**config.mk**
```make
export PLATFORM = ihp-sg13g2
export DESIGN_NAME = uart_rx_param
export DESIGN_NICKNAME = d
export VERILOG_FILES = /design/src/rtl/uart_pkg.sv /design/src/rtl/uart_baud_tick.sv /design/src/rtl/uart_rx_param.sv
export SDC_FILE = /design/constraint.sdc
export NUM_CORES = 1
export LEC_CHECK = 0
export BUFFER_PORTS_ARGS = -buffer_cell sg13g2_buf_2
export CAP_MARGIN = 20
export CORE_MARGIN = 20
export CORE_UTILIZATION = 62
export DETAILED_ROUTE_END_ITERATION = 12
export GPL_TIMING_DRIVEN = 0
export PLACE_DENSITY = 0.86
export REMOVE_ABC_BUFFERS = 1
export SLEW_MARGIN = 20
export SYNTH_ARGS = -nofsm -noshare
export SYNTH_HDL_FRONTEND = slang
export SYNTH_HIERARCHICAL = 1
export SYNTH_SLANG_ARGS = --single-unit
```
**constraint.sdc**
```tcl
create_clock -name clk -period 3.4 [get_ports clk]
set_clock_uncertainty 0.1 [all_clocks]
set_input_delay 0.85 -clock clk [delete_from_list [all_inputs] [get_ports clk]]
set_output_delay 0.85 -clock clk [all_outputs]
set_load 0.03 [all_outputs]
```
**src/rtl/uart_pkg.sv**
```systemverilog
// Shared UART definitions: parity modes, receiver FSM states, baud divider math and vote helper.
package uart_pkg;

    localparam int PARITY_NONE = 0;
    localparam int PARITY_ODD  = 1;
    localparam int PARITY_EVEN = 2;

    typedef enum logic [2:0] {
        ST_IDLE,
        ST_START,
        ST_DATA,
        ST_PARITY,
        ST_STOP
    } rx_state_e;

    function automatic int calc_div(input int clock_freq, input int baud_rate, input int oversample);
        return clock_freq / (baud_rate * oversample);
    endfunction

    function automatic logic maj3(input logic a, input logic b, input logic c);
        return (a & b) | (a & c) | (b & c);
    endfunction

endpackage

```
**src/rtl/uart_baud_tick.sv**
```systemverilog
// Oversample tick generator: one-clk tick every DIV clks, restartable by a synchronous clear.
module uart_baud_tick #(
    parameter int DIV = 1
) (
    input  logic clk,
    input  logic rst_n,
    input  logic clear_i,
    output logic tick_o
);

    localparam int            CW      = (DIV > 1) ? $clog2(DIV) : 1;
    localparam logic [CW-1:0] CNT_MAX = CW'(DIV - 1);

    logic [CW-1:0] cnt_q, cnt_d;

    generate
        if (DIV < 1) begin : g_err_div
            $error("uart_baud_tick: DIV must be >= 1");
        end
    endgenerate

    always_comb begin
        // NOTE: every output of a combinational block gets a value first, so no path can infer a latch.
        cnt_d  = cnt_q + CW'(1);
        tick_o = 1'b0;
        if (clear_i) begin
            cnt_d = '0;
        end else if (cnt_q == CNT_MAX) begin
            cnt_d  = '0;
            tick_o = 1'b1;
        end
    end

    always_ff @(posedge clk or negedge rst_n) begin
        // NOTE: non-blocking (<=) in clocked blocks so every flop samples pre-edge values.
        if (!rst_n) begin
            cnt_q <= '0;
        end else begin
            cnt_q <= cnt_d;
        end
    end

endmodule

```
**src/rtl/uart_rx_param.sv**
```systemverilog
// Oversampled, majority-voted UART receiver with valid/ready output register and error flags.
// Optional break detection when UART_RX_BREAK_DETECT_EN is defined (adds break_det port).
module uart_rx_param
    import uart_pkg::*;
#(
    parameter int CLOCK_FREQ = 1_843_200,
    parameter int BAUD_RATE  = 115_200,
    parameter int OVERSAMPLE = 16,
    parameter int DATA_BITS  = 8,
    parameter int PARITY     = 0,
    parameter int STOP_BITS  = 1
) (
    input  logic                 clk,
    input  logic                 rst_n,
    input  logic                 data_in,
    output logic [DATA_BITS-1:0] rx_data,
    output logic                 rx_valid,
    input  logic                 rx_ready,
    output logic                 parity_error,
    output logic                 frame_error,
    output logic                 overrun_error
`ifdef UART_RX_BREAK_DETECT_EN
    ,
    output logic                 break_det
`endif
);

    localparam int DIV = calc_div(CLOCK_FREQ, BAUD_RATE, OVERSAMPLE);
    localparam int SW  = $clog2(OVERSAMPLE);
    localparam int BW  = $clog2(DATA_BITS);

    localparam logic [SW-1:0] S_VOTE_A  = SW'(OVERSAMPLE / 2 - 1);
    localparam logic [SW-1:0] S_VOTE_B  = SW'(OVERSAMPLE / 2);
    localparam logic [SW-1:0] S_DECIDE  = SW'(OVERSAMPLE / 2 + 1);
    localparam logic [SW-1:0] S_LAST    = SW'(OVERSAMPLE - 1);
    localparam logic [BW-1:0] BIT_LAST  = BW'(DATA_BITS - 1);
    localparam logic          STOP_LAST = (STOP_BITS == 2);

    generate
        if (DIV < 1) begin : g_err_div
            $error("uart_rx_param: CLOCK_FREQ/(BAUD_RATE*OVERSAMPLE) must be >= 1");
        end
        if (OVERSAMPLE < 8 || (OVERSAMPLE % 2) != 0) begin : g_err_os
            $error("uart_rx_param: OVERSAMPLE must be even and >= 8");
        end
        if (DATA_BITS < 5 || DATA_BITS > 9) begin : g_err_db
            $error("uart_rx_param: DATA_BITS must be 5..9");
        end
        if (PARITY < PARITY_NONE || PARITY > PARITY_EVEN) begin : g_err_par
            $error("uart_rx_param: PARITY must be 0, 1 or 2");
        end
        if (STOP_BITS < 1 || STOP_BITS > 2) begin : g_err_stop
            $error("uart_rx_param: STOP_BITS must be 1 or 2");
        end
    endgenerate

    logic [1:0]           sync_q;
    logic                 rx_prev_q;
    logic                 rx_s;
    logic                 tick;
    logic                 div_clear;

    rx_state_e            state_q, state_d;
    logic [SW-1:0]        s_q, s_d;
    logic [1:0]           samp_q, samp_d;
    logic [BW-1:0]        bit_cnt_q, bit_cnt_d;
    logic                 stop_cnt_q, stop_cnt_d;
    logic [DATA_BITS-1:0] shift_q, shift_d;
    logic                 par_err_q, par_err_d;
    logic                 frm_err_q, frm_err_d;

    logic [DATA_BITS-1:0] data_q, data_d;
    logic                 valid_q, valid_d;
    logic                 perr_q, perr_d;
    logic                 ferr_q, ferr_d;
    logic                 ovr_q, ovr_d;

    logic                 vote;
    logic                 decide;
    logic                 bit_end;
    logic                 start_edge;
    logic                 done;
    logic                 push;
    logic                 is_break;
    logic                 brk_block;
    logic                 par_expect;

    // Synchroniser resets to the idle level so reset release never looks like a start bit.
    always_ff @(posedge clk or negedge rst_n) begin
        if (!rst_n) begin
            sync_q    <= 2'b11;
            rx_prev_q <= 1'b1;
        end else begin
            sync_q    <= {sync_q[0], data_in};
            rx_prev_q <= sync_q[1];
        end
    end

    assign rx_s = sync_q[1];

    uart_baud_tick #(
        .DIV(DIV)
    ) u_baud_tick (
        .clk     (clk),
        .rst_n   (rst_n),
        .clear_i (div_clear),
        .tick_o  (tick)
    );

    assign vote       = maj3(samp_q[0], samp_q[1], rx_s);
    assign decide     = tick && (s_q == S_DECIDE);
    assign bit_end    = tick && (s_q == S_LAST);
    assign start_edge = rx_prev_q && !rx_s && !brk_block;
    assign par_expect = (PARITY == PARITY_ODD) ? ~(^shift_q) : (^shift_q);

    always_comb begin
        state_d    = state_q;
        s_d        = s_q;
        samp_d     = samp_q;
        bit_cnt_d  = bit_cnt_q;
        stop_cnt_d = stop_cnt_q;
        shift_d    = shift_q;
        par_err_d  = par_err_q;
        frm_err_d  = frm_err_q;
        div_clear  = 1'b0;
        done       = 1'b0;

        if (state_q != ST_IDLE && tick) begin
            s_d = (s_q == S_LAST) ? '0 : s_q + SW'(1);
            if (s_q == S_VOTE_A) samp_d[0] = rx_s;
            if (s_q == S_VOTE_B) samp_d[1] = rx_s;
        end

        case (state_q)
            ST_IDLE: begin
                if (start_edge) begin
                    state_d   = ST_START;
                    s_d       = '0;
                    div_clear = 1'b1;
                    par_err_d = 1'b0;
                    frm_err_d = 1'b0;
                end
            end
            ST_START: begin
                if (decide && vote) begin
                    state_d = ST_IDLE;
                end else if (bit_end) begin
                    state_d   = ST_DATA;
                    bit_cnt_d = '0;
                end
            end
            ST_DATA: begin
                if (decide) shift_d = {vote, shift_q[DATA_BITS-1:1]};
                if (bit_end) begin
                    if (bit_cnt_q == BIT_LAST) begin
                        state_d    = (PARITY != PARITY_NONE) ? ST_PARITY : ST_STOP;
                        stop_cnt_d = 1'b0;
                    end else begin
                        bit_cnt_d = bit_cnt_q + BW'(1);
                    end
                end
            end
            ST_PARITY: begin
                if (decide) par_err_d = (vote != par_expect);
                if (bit_end) begin
                    state_d    = ST_STOP;
                    stop_cnt_d = 1'b0;
                end
            end
            ST_STOP: begin
                if (decide) begin
                    frm_err_d = frm_err_q | ~vote;
                    if (stop_cnt_q == STOP_LAST) begin
                        done    = 1'b1;
                        state_d = ST_IDLE;
                    end
                end else if (bit_end) begin
                    stop_cnt_d = ~stop_cnt_q;
                end
            end
            default: state_d = ST_IDLE;
        endcase
    end

    always_ff @(posedge clk or negedge rst_n) begin
        if (!rst_n) begin
            state_q    <= ST_IDLE;
            s_q        <= '0;
            samp_q     <= '0;
            bit_cnt_q  <= '0;
            stop_cnt_q <= 1'b0;
            shift_q    <= '0;
            par_err_q  <= 1'b0;
            frm_err_q  <= 1'b0;
        end else begin
            state_q    <= state_d;
            s_q        <= s_d;
            samp_q     <= samp_d;
            bit_cnt_q  <= bit_cnt_d;
            stop_cnt_q <= stop_cnt_d;
            shift_q    <= shift_d;
            par_err_q  <= par_err_d;
            frm_err_q  <= frm_err_d;
        end
    end

`ifdef UART_RX_BREAK_DETECT_EN
    logic saw_one_q, saw_one_d;
    logic brk_q, brk_d;

    // A break is a frame whose every vote, start through last stop, came out 0.
    assign is_break  = done && !saw_one_q && !vote;
    assign brk_block = brk_q;
    assign break_det = brk_q;

    always_comb begin
        saw_one_d = saw_one_q;
        brk_d     = brk_q;
        if (state_q == ST_IDLE) begin
            if (start_edge) saw_one_d = 1'b0;
        end else if (decide) begin
            saw_one_d = saw_one_q | vote;
        end
        if (is_break) begin
            brk_d = 1'b1;
        end else if (rx_s) begin
            brk_d = 1'b0;
        end
    end

    always_ff @(posedge clk or negedge rst_n) begin
        if (!rst_n) begin
            saw_one_q <= 1'b0;
            brk_q     <= 1'b0;
        end else begin
            saw_one_q <= saw_one_d;
            brk_q     <= brk_d;
        end
    end
`else
    assign is_break  = 1'b0;
    assign brk_block = 1'b0;
`endif

    assign push = done && !is_break;

    always_comb begin
        data_d  = data_q;
        valid_d = valid_q;
        perr_d  = perr_q;
        ferr_d  = ferr_q;
        ovr_d   = 1'b0;
        if (push && (!valid_q || rx_ready)) begin
            data_d  = shift_q;
            perr_d  = par_err_q;
            ferr_d  = frm_err_q | ~vote;
            valid_d = 1'b1;
        end else if (push) begin
            ovr_d = 1'b1;
        end else if (valid_q && rx_ready) begin
            valid_d = 1'b0;
        end
    end

    always_ff @(posedge clk or negedge rst_n) begin
        if (!rst_n) begin
            data_q  <= '0;
            valid_q <= 1'b0;
            perr_q  <= 1'b0;
            ferr_q  <= 1'b0;
            ovr_q   <= 1'b0;
        end else begin
            data_q  <= data_d;
            valid_q <= valid_d;
            perr_q  <= perr_d;
            ferr_q  <= ferr_d;
            ovr_q   <= ovr_d;
        end
    end

    assign rx_data       = data_q;
    assign rx_valid      = valid_q;
    assign parity_error  = perr_q;
    assign frame_error   = ferr_q;
    assign overrun_error = ovr_q;

endmodule
```
==> flow_summary.ini, run 1 <==
[clock_tree]
cts.clk_slew.worst_paths_ns = 0.04
clk_path_buf_depth = 2
cts-root-buf = buf_4
cts_resized = 0
cts_setup_buffers = 0
cts_buffers = 9
cts_hold_buf = 0
cts-htree-levels = 3
clk_latency_ns = 0.22
clock-sinks = 38
cts_tree = done

[min_path]
holdCritStartpoint = sync_q[0]
whs_path_depth = 0
holdCritPathClass = flip-flop to flip-flop
min_to = sync_q[1]

[cells_and_area]
syn_to_final_growth_pct = 9.09
layout.nets = 192
fin_cells = 188
mostFrequentLayoutCells = dfrbpq_1 (38), mux2_1 (19), buf_2 (15)
design_area_sq_um = 3480
n_antenna_cell = 0
final_common_cell = dfrbpq_1
drive_above_1_share = 0.160
fill_cells = 200

[placement]
place_congestion = 0.473
dpl.hpwl_mm = 3.50
dpl_cell_area_sq_um = 3340
portBuffers = 15
dpl.cell_count = 177
place_ws_ns = 1.28

[timing]
timing.final.crit_share = 0.636
setup_slack_ns = 1.24
drv_fanout = 0
hold_violations = 0
finalCriticalPeriod_ns = 2.16
setup_violations = 0
rsz0062_at_grt = false
setup_tns_ns = 0
fmax_mhz = 462
slew_headroom = 0.815
whs_ns = 0.0945
drv_slew = 0
tightestPinTransition_ns = 0.464

[floorplan]
dieArea_sq_um = 12500
fp.coreArea_sq_um = 4870
rows = 18
nWellTaps = 0
die_w_um = 112
die_h_um = 112
io_pins = 16
start_util = 0.656

[global_routing]
grt-ovfl-total = 0
grt_pass1_wl_mm = 7.70
grt_util_all_layers = 0.0570
antenna_found_initial = 0
grt_pass1_vias = 1238
grt_max_degree = 9

[logic_synthesis]
synth_warnings = 4
synthCells = 157
syn-mean-instance-area_sq_um = 20.3
synth_seq_cells = 38
yosysSeqAreaShare = 0.583
synth-main-ff-cell = dfrbpq_1
synthDistinctLibCells = 30
syn-cell-area_sq_um = 3190

[drt]
dr.pass1.iters = 4
antenna_left = 0
totalWireLength_mm = 4.54
drtIter0Drc = 74
viasPerCell = 6.47
drc = 0
wl_per_cell_um = 24.1
vias = 1216

[run]
maxCapViolations = 0

[worst_setup_path]
reg2reg_depth = 8
crit_type = flip-flop to flip-flop
rr_endpoint = parity_error
arrival_ns = 2.16
crit-reg2reg-launch = state_q[2]
start_kind = flip-flop
endpoint_kind = flip-flop
reg2reg_slack_ns = 1.24
cp.required_ns = 3.40
crit_fanout = 8

[outcome]
status = finished, final reports clean

[power_and_ir_drop]
peakVddDrop_uv = 2230
p_leak_uw = 0.109
power_density_nw_per_um2 = 301
state kept, by name, summed over array words and instances, names as in the netlist, 2 cells and up:
signal / cells
rx_data: 8
s_q: 4
sync_q: 2
state_q: 3
bit_cnt_q: 3
shift_q: 8
samp_q: 2
through the flow:
stage	util	total power, uW
2_1_floorplan	-	822
3_3_place_gp	0.676	849
3_5_place_dp	0.687	861
4_1_cts	0.716	1050
5_1_grt	0.716	1100
6_report	0.716	1050
worst max path at each step:
stage | depth (start not counted) | to | start | slack, ns
6_report | 8 | parity_error | state_q[2] | 1.24
5_1_grt | 8 | parity_error | state_q[2] | 1.09
4_1_cts | 8 | parity_error | state_q[2] | 1.27
3_5_place_dp | 8 | parity_error | state_q[2] | 1.28
3_3_place_gp | 7 | rx_data[3] | state_q[2] | 1.26
2_1_floorplan | 7 | parity_error | state_q[1] | 1.62
worst max-delay path: stages (launching register included):
cell and delay (ns):
dfrbpq_1 0.28, nor3_1 0.12, nand3b_1 0.12, inv_1 0.13, inv_2 0.06, nand4_1 0.39, nor4_2 0.34, buf_1 0.29
mux2_1 0.22
logic make-up after synthesis:
logic type,count (synthesis),synth area share
AO/OA/AOI/OAI,23,0.0721
XOR/XNOR,9,0.0409
buffers and inverters,11,0.0278
flip-flops,38,0.583
multiplexers,19,0.108
AND/OR/NAND/NOR,57,0.168
cell usage after synthesis (2+ instances only):
cell type  instances  area [sq um]
nand3b_1           2          25.4
a21o_1             4          50.8
or3_1              2          25.4
or2_1              3          27.2
inv_1              8          43.5
mux2_1            19           345
nand2_1            7          50.8
nand3_1            7          63.5
a21oi_1            6          54.4
nor2_2             2          21.8
nand2b_1           6          54.4
nand4_1            2          21.8
nor2_1             9          65.3
nor2b_1            5          45.4
dfrbpq_1          38          1860
and2_1             4          36.3
o21ai_1           11          99.8
nor3_1             3          27.2
xnor2_1            8           116
layout make-up:
type,count,area (sq um),area share
Clock buffer,9,131,0.0375
Clock inverter,2,10.9,0.00312
Inverter,9,50.8,0.0146
Multi-Input combinational cell,108,1240,0.357
Sequential cell,38,1860,0.534
Timing Repair Buffer,22,187,0.0536
layer usage:
metal	global-route usage	routed length, um
Metal5	0	0
Metal2	0.158	2560
Metal3	0.0806	1860
Metal4	0	107
power breakdown:
part	internal, uW	total, uW	switching (uW)
registers	675	712	37.4
clock network	98.6	195	95.9
logic	63.0	143	80.2
total	836	1050	213
(Power assumes the default switching activity.)
==> run 2, diff against run 1 <==
CORE_UTILIZATION = 52   (was 62)
PLACE_DENSITY = 0.77   (was 0.86)
clock period = 1.94 ns   (was 3.4 ns; I/O delays follow)
==> flow_summary.ini, run 2 (synthesized netlist as in run 1, its figures left out) <==
[drt]
wirelength_metal2_mm = 2.61
viasPerCell = 6.47
wl_per_cell_um = 24.9
dr.pass1.iters = 4
metal4_length_um = 119
antenna_left = 0
drtIter0Drc = 75
vias = 1223
drc = 0
route.metal3.wl_mm = 1.97
totalWireLength_mm = 4.70

[timing]
tightestPinTransition_ns = 0.244
drv_fanout = 0
setup_violations = 0
finalCriticalPeriod_ns = 1.78
hold_violations = 0
whs_ns = 0.0935
timing.final.crit_share = 0.915
fmax_mhz = 563
rsz0062_at_grt = false
drv_slew = 0
setup_slack_ns = 0.164
slew_headroom = 0.903

[global_routing]
grt-ovfl-total = 0
grt_max_degree = 9
grt_util_all_layers = 0.0497
grt_pass1_wl_mm = 7.64
grt_pass1_vias = 1237
antenna_found_initial = 0

[floorplan]
dieArea_sq_um = 14000
io_pins = 16
die_h_um = 118
rows = 20
die_w_um = 118
nWellTaps = 0
fp.coreArea_sq_um = 5880
start_util = 0.543

[cells_and_area]
fin_cells = 189
regArea_sq_um = 1860
multi_input_area_sq_um = 1240
mostFrequentLayoutCells = dfrbpq_1 (38), mux2_1 (19), buf_2 (16)
design_area_sq_um = 3490
layout.nets = 193
syn_to_final_growth_pct = 9.38
final_common_cell = dfrbpq_1
drive_above_1_share = 0.164
utilization = 0.594
n_antenna_cell = 0
fill_cells = 304

[power_and_ir_drop]
p_leak_uw = 0.168
peakVddDrop_uv = 2820
power_density_nw_per_um2 = 529

[placement]
place_ws_ns = -0.123
portBuffers = 15
dpl_cell_area_sq_um = 3340
dpl.hpwl_mm = 3.48
dpl.cell_count = 177
place_congestion = 0.480

[worst_setup_path]
crit_type = flip-flop to flip-flop
arrival_ns = 1.78
critical_path.slowest_cell = nor4_2
cp.required_ns = 1.94
path_buf_inv = 3
endpoint_kind = flip-flop
reg2reg_slack_ns = 0.16
crit_fanout = 8
start_kind = flip-flop
critPathMaxStageDelay_ns = 0.28
path_cells = nor3_1, nand3b_1, inv_1, inv_2, nand4_1, nor4_2, buf_2, mux2_1
critical_path.top_delay_family = simple AND/OR/NAND/NOR gates

[clock_tree]
cts_buffers = 9
clock-sinks = 38
cts-root-buf = buf_4
clk_path_buf_depth = 2
clk_latency_ns = 0.22
cts-htree-levels = 3
cts_tree = done
cts.clk_slew.worst_paths_ns = 0.04

[min_path]
holdCritPathClass = flip-flop to flip-flop

[outcome]
status = finished, final reports clean

[run]
maxCapViolations = 0
==> run 2: cell count changes in the layout (fill, tap and decap cells not counted) <==
cell | previous run | this run
buf_2 | 15 | 16
==> run 2: layout make-up <==
type | count | area share
Clock buffer | 9 | 0.0374
Multi-Input combinational cell | 108 | 0.356
Sequential cell | 38 | 0.533
Inverter | 9 | 0.0145
Clock inverter | 2 | 0.00312
Timing Repair Buffer | 23 | 0.0561
==> run 2: path summary, 6_finish.rpt <==
path | startpoint | endpoint | depth (start not counted)
min in group asynchronous | rst_n | stop_cnt_q | 2
max in group asynchronous | rst_n | shift_q[5] | 3
max reg2reg | state_q[2] | rx_data[5] | 8
min reg2reg | sync_q[0] | sync_q[1] | 0
max | state_q[2] | rx_data[5] | 8
min | sync_q[0] | sync_q[1] | 0
==> run 2: what timing repair did <==
action,in CTS,in global routing
setup buffers,1,0
gates cloned,0,0
setup endpoints to repair,8,8
gates resized for setup,0,1
hold buffers,0,0
pin swaps,0,0
==> run 2: per-layer routing <==
metal   part of all wire  GRT usage
Metal5                 0          0
Metal4             0.025          0
Metal3              0.42     0.0696
Metal2              0.55      0.138
==> run 2: worst register-to-register path: cells and delay by family (launching register included) <==
kind / cells / stage delay, ns
simple gates: 4 / 0.70
mux: 1 / 0.19
buf+inv: 3 / 0.40
flops: 1 / 0.27
==> run 2: stage by stage <==
stage / TNS [ns] / total power [uW]
final: 0 / 1850
after global placement: -1.81 / 1490
after global routing: 0 / 1920
after detailed placement: -0.957 / 1520
after CTS: 0 / 1850
after floorplan: 0 / 1440
==> run 2: where the power goes <==
group	switching (uW)	internal [uW]	total [uW]
combinational	148	111	259
sequential	70.7	1180	1250
clock	163	173	335
total	381	1470	1850
==> run 3, diff against run 2 <==
ABC_CLOCK_PERIOD_IN_PS = 1900   (was not set)
CORE_UTILIZATION = 58   (was 52)
PLACE_DENSITY = 0.81   (was 0.77)
SETUP_SLACK_MARGIN = 0.5   (was not set)
clock period = 1.9 ns   (was 1.94 ns; I/O delays follow)
==> flow_summary.ini, run 3 (synthesized netlist as in run 1, its figures left out) <==
[timing]
slew_headroom = 0.886
finalCriticalPeriod_ns = 1.39
drv_slew = 0
tightestPinTransition_ns = 0.287
rsz0062_at_grt = true
setup_violations = 0
hold_violations = 0
timing.final.crit_share = 0.731
fmax_mhz = 720
setup_tns_ns = 0
drv_fanout = 0

[cells_and_area]
n_antenna_cell = 0
fin_cells = 213
syn_to_final_growth_pct = 17.8
mostFrequentLayoutCells = dfrbpq_1 (34), buf_1 (26), mux2_1 (19)
layout.nets = 217
design_area_sq_um = 3760
drive_above_1_share = 0.216
final_common_cell = dfrbpq_1

[worst_setup_path]
crit_fanout = 5
path_cells = nor3_2, nand3b_1, inv_2, inv_4, nand3_1, buf_1, or2_1, nand2b_1, buf_1, nand2_2, a21o_1
reg2reg_depth = 11
cp.required_ns = 1.90
critical_path.slowest_cell = dfrbpq_2
crit-reg2reg-launch = state_q[0]
endpoint_kind = flip-flop
path_common_cell = buf_1
rr_endpoint = state_q[1]
critPathMaxStageDelay_ns = 0.20
crit_path_end = state_q[1]
crit_start = state_q[0]
arrival_ns = 1.39
start_kind = flip-flop
crit_type = flip-flop to flip-flop
reg2reg_slack_ns = 0.51

[drt]
drc = 0
dr.pass1.iters = 4
viasPerCell = 6.40
drtIter0Drc = 67
totalWireLength_mm = 5.60
wirelength_metal2_mm = 3.11
wl_per_cell_um = 26.3
vias = 1363
metal4_length_um = 273
antenna_left = 0
route.metal3.wl_mm = 2.22

[clock_tree]
cts-htree-levels = 3
clk_latency_ns = 0.22
clock-sinks = 38
cts_buffers = 9
cts-root-buf = buf_4
clk_path_buf_depth = 2
cts_tree = done
cts_hold_buf = 0
cts.clk_slew.worst_paths_ns = 0.05

[placement]
dpl.cell_count = 177
portBuffers = 15
place_congestion = 0.471
dpl_cell_area_sq_um = 3340
dpl.hpwl_mm = 3.63

[outcome]
status = finished, final reports clean

[floorplan]
dieArea_sq_um = 13000
nWellTaps = 0
die_w_um = 114
start_util = 0.635
fp.coreArea_sq_um = 5030
io_pins = 16
die_h_um = 114
rows = 18

[global_routing]
antenna_found_initial = 0
grt-ovfl-total = 0
grt_max_degree = 9
grt_pass1_vias = 1289
grt_pass1_wl_mm = 8.04
grt_util_all_layers = 0.0581

[power_and_ir_drop]
peakVddDrop_uv = 6480
power_density_nw_per_um2 = 525
p_leak_uw = 0.104

[min_path]
holdCritStartpoint = sync_q[0]
holdCritPathClass = flip-flop to flip-flop

[run]
maxCapViolations = 0
-- run 3: changes by cell type in the layout (fill, tap and decap cells not counted), sizes merged --
cell	before	now
buf	32	56
-- run 3: power by group --
part,switching [uW],internal [uW]
Combinational,197,149
Sequential,61.9,1210
Clock,178,177
Total,437,1540
-- run 3: worst min-delay path by stage --
| stage | end | slack (ns) | cells past startpoint |
|---|---|---|---|
| 6_report | sync_q[1] | 0.09 | 0 |
| 4_1_cts | sync_q[1] | 0.09 | 0 |
| 3_5_place_dp | sync_q[1] | 0.08 | 0 |
| 2_1_floorplan | sync_q[1] | 0.08 | 0 |
| 5_1_grt | sync_q[1] | 0.10 | 0 |
| 3_3_place_gp | sync_q[1] | 0.09 | 0 |
-- run 3: area by class of cell --
| cell class | instances | area, sq um |
|---|---|---|
| Inverter | 9 | 56.2 |
| Multi-Input combinational cell | 108 | 1270 |
| Timing Repair Buffer | 47 | 428 |
| Sequential cell | 38 | 1870 |
| Clock buffer | 9 | 131 |
| Clock inverter | 2 | 10.9 |
| Fill cell | 202 | 1270 |
-- run 3: routing by layer --
metal   global-route usage  vias to the layer above  share of wire
Metal5                   0                        -              0
Metal4                   0                        0          0.049
Metal3              0.0866                       60           0.40
Metal2               0.154                      613           0.56
Metal1                   -                      690              -
-- run 3: through the flow --
stage	hold WS [ns]	total power, uW	worst slack [ns]	util
2_1_floorplan	0.0836	1470	0.118	-
3_3_place_gp	0.0859	1520	-0.249	0.654
3_5_place_dp	0.0842	1550	-0.270	0.665
4_1_cts	0.0911	1920	0.499	0.714
5_1_grt	0.101	2050	0.438	0.748
6_report	0.0948	1970	0.511	0.748
-- run 3: critical path: cells and delay by family, from the launching register on --
kind            cells  cell delay, ns
buf+inv             4            0.31
compound gates      1            0.11
flops               1            0.20
simple gates        6            0.55
-- run 3: timing repair --
| action | in CTS | in global routing |
|---|---|---|
| setup buffers | 9 | 16 |
| endpoints found under the setup margin | 35 | 26 |
| resized for setup | 8 | 10 |
| pin swaps | 5 | 8 |
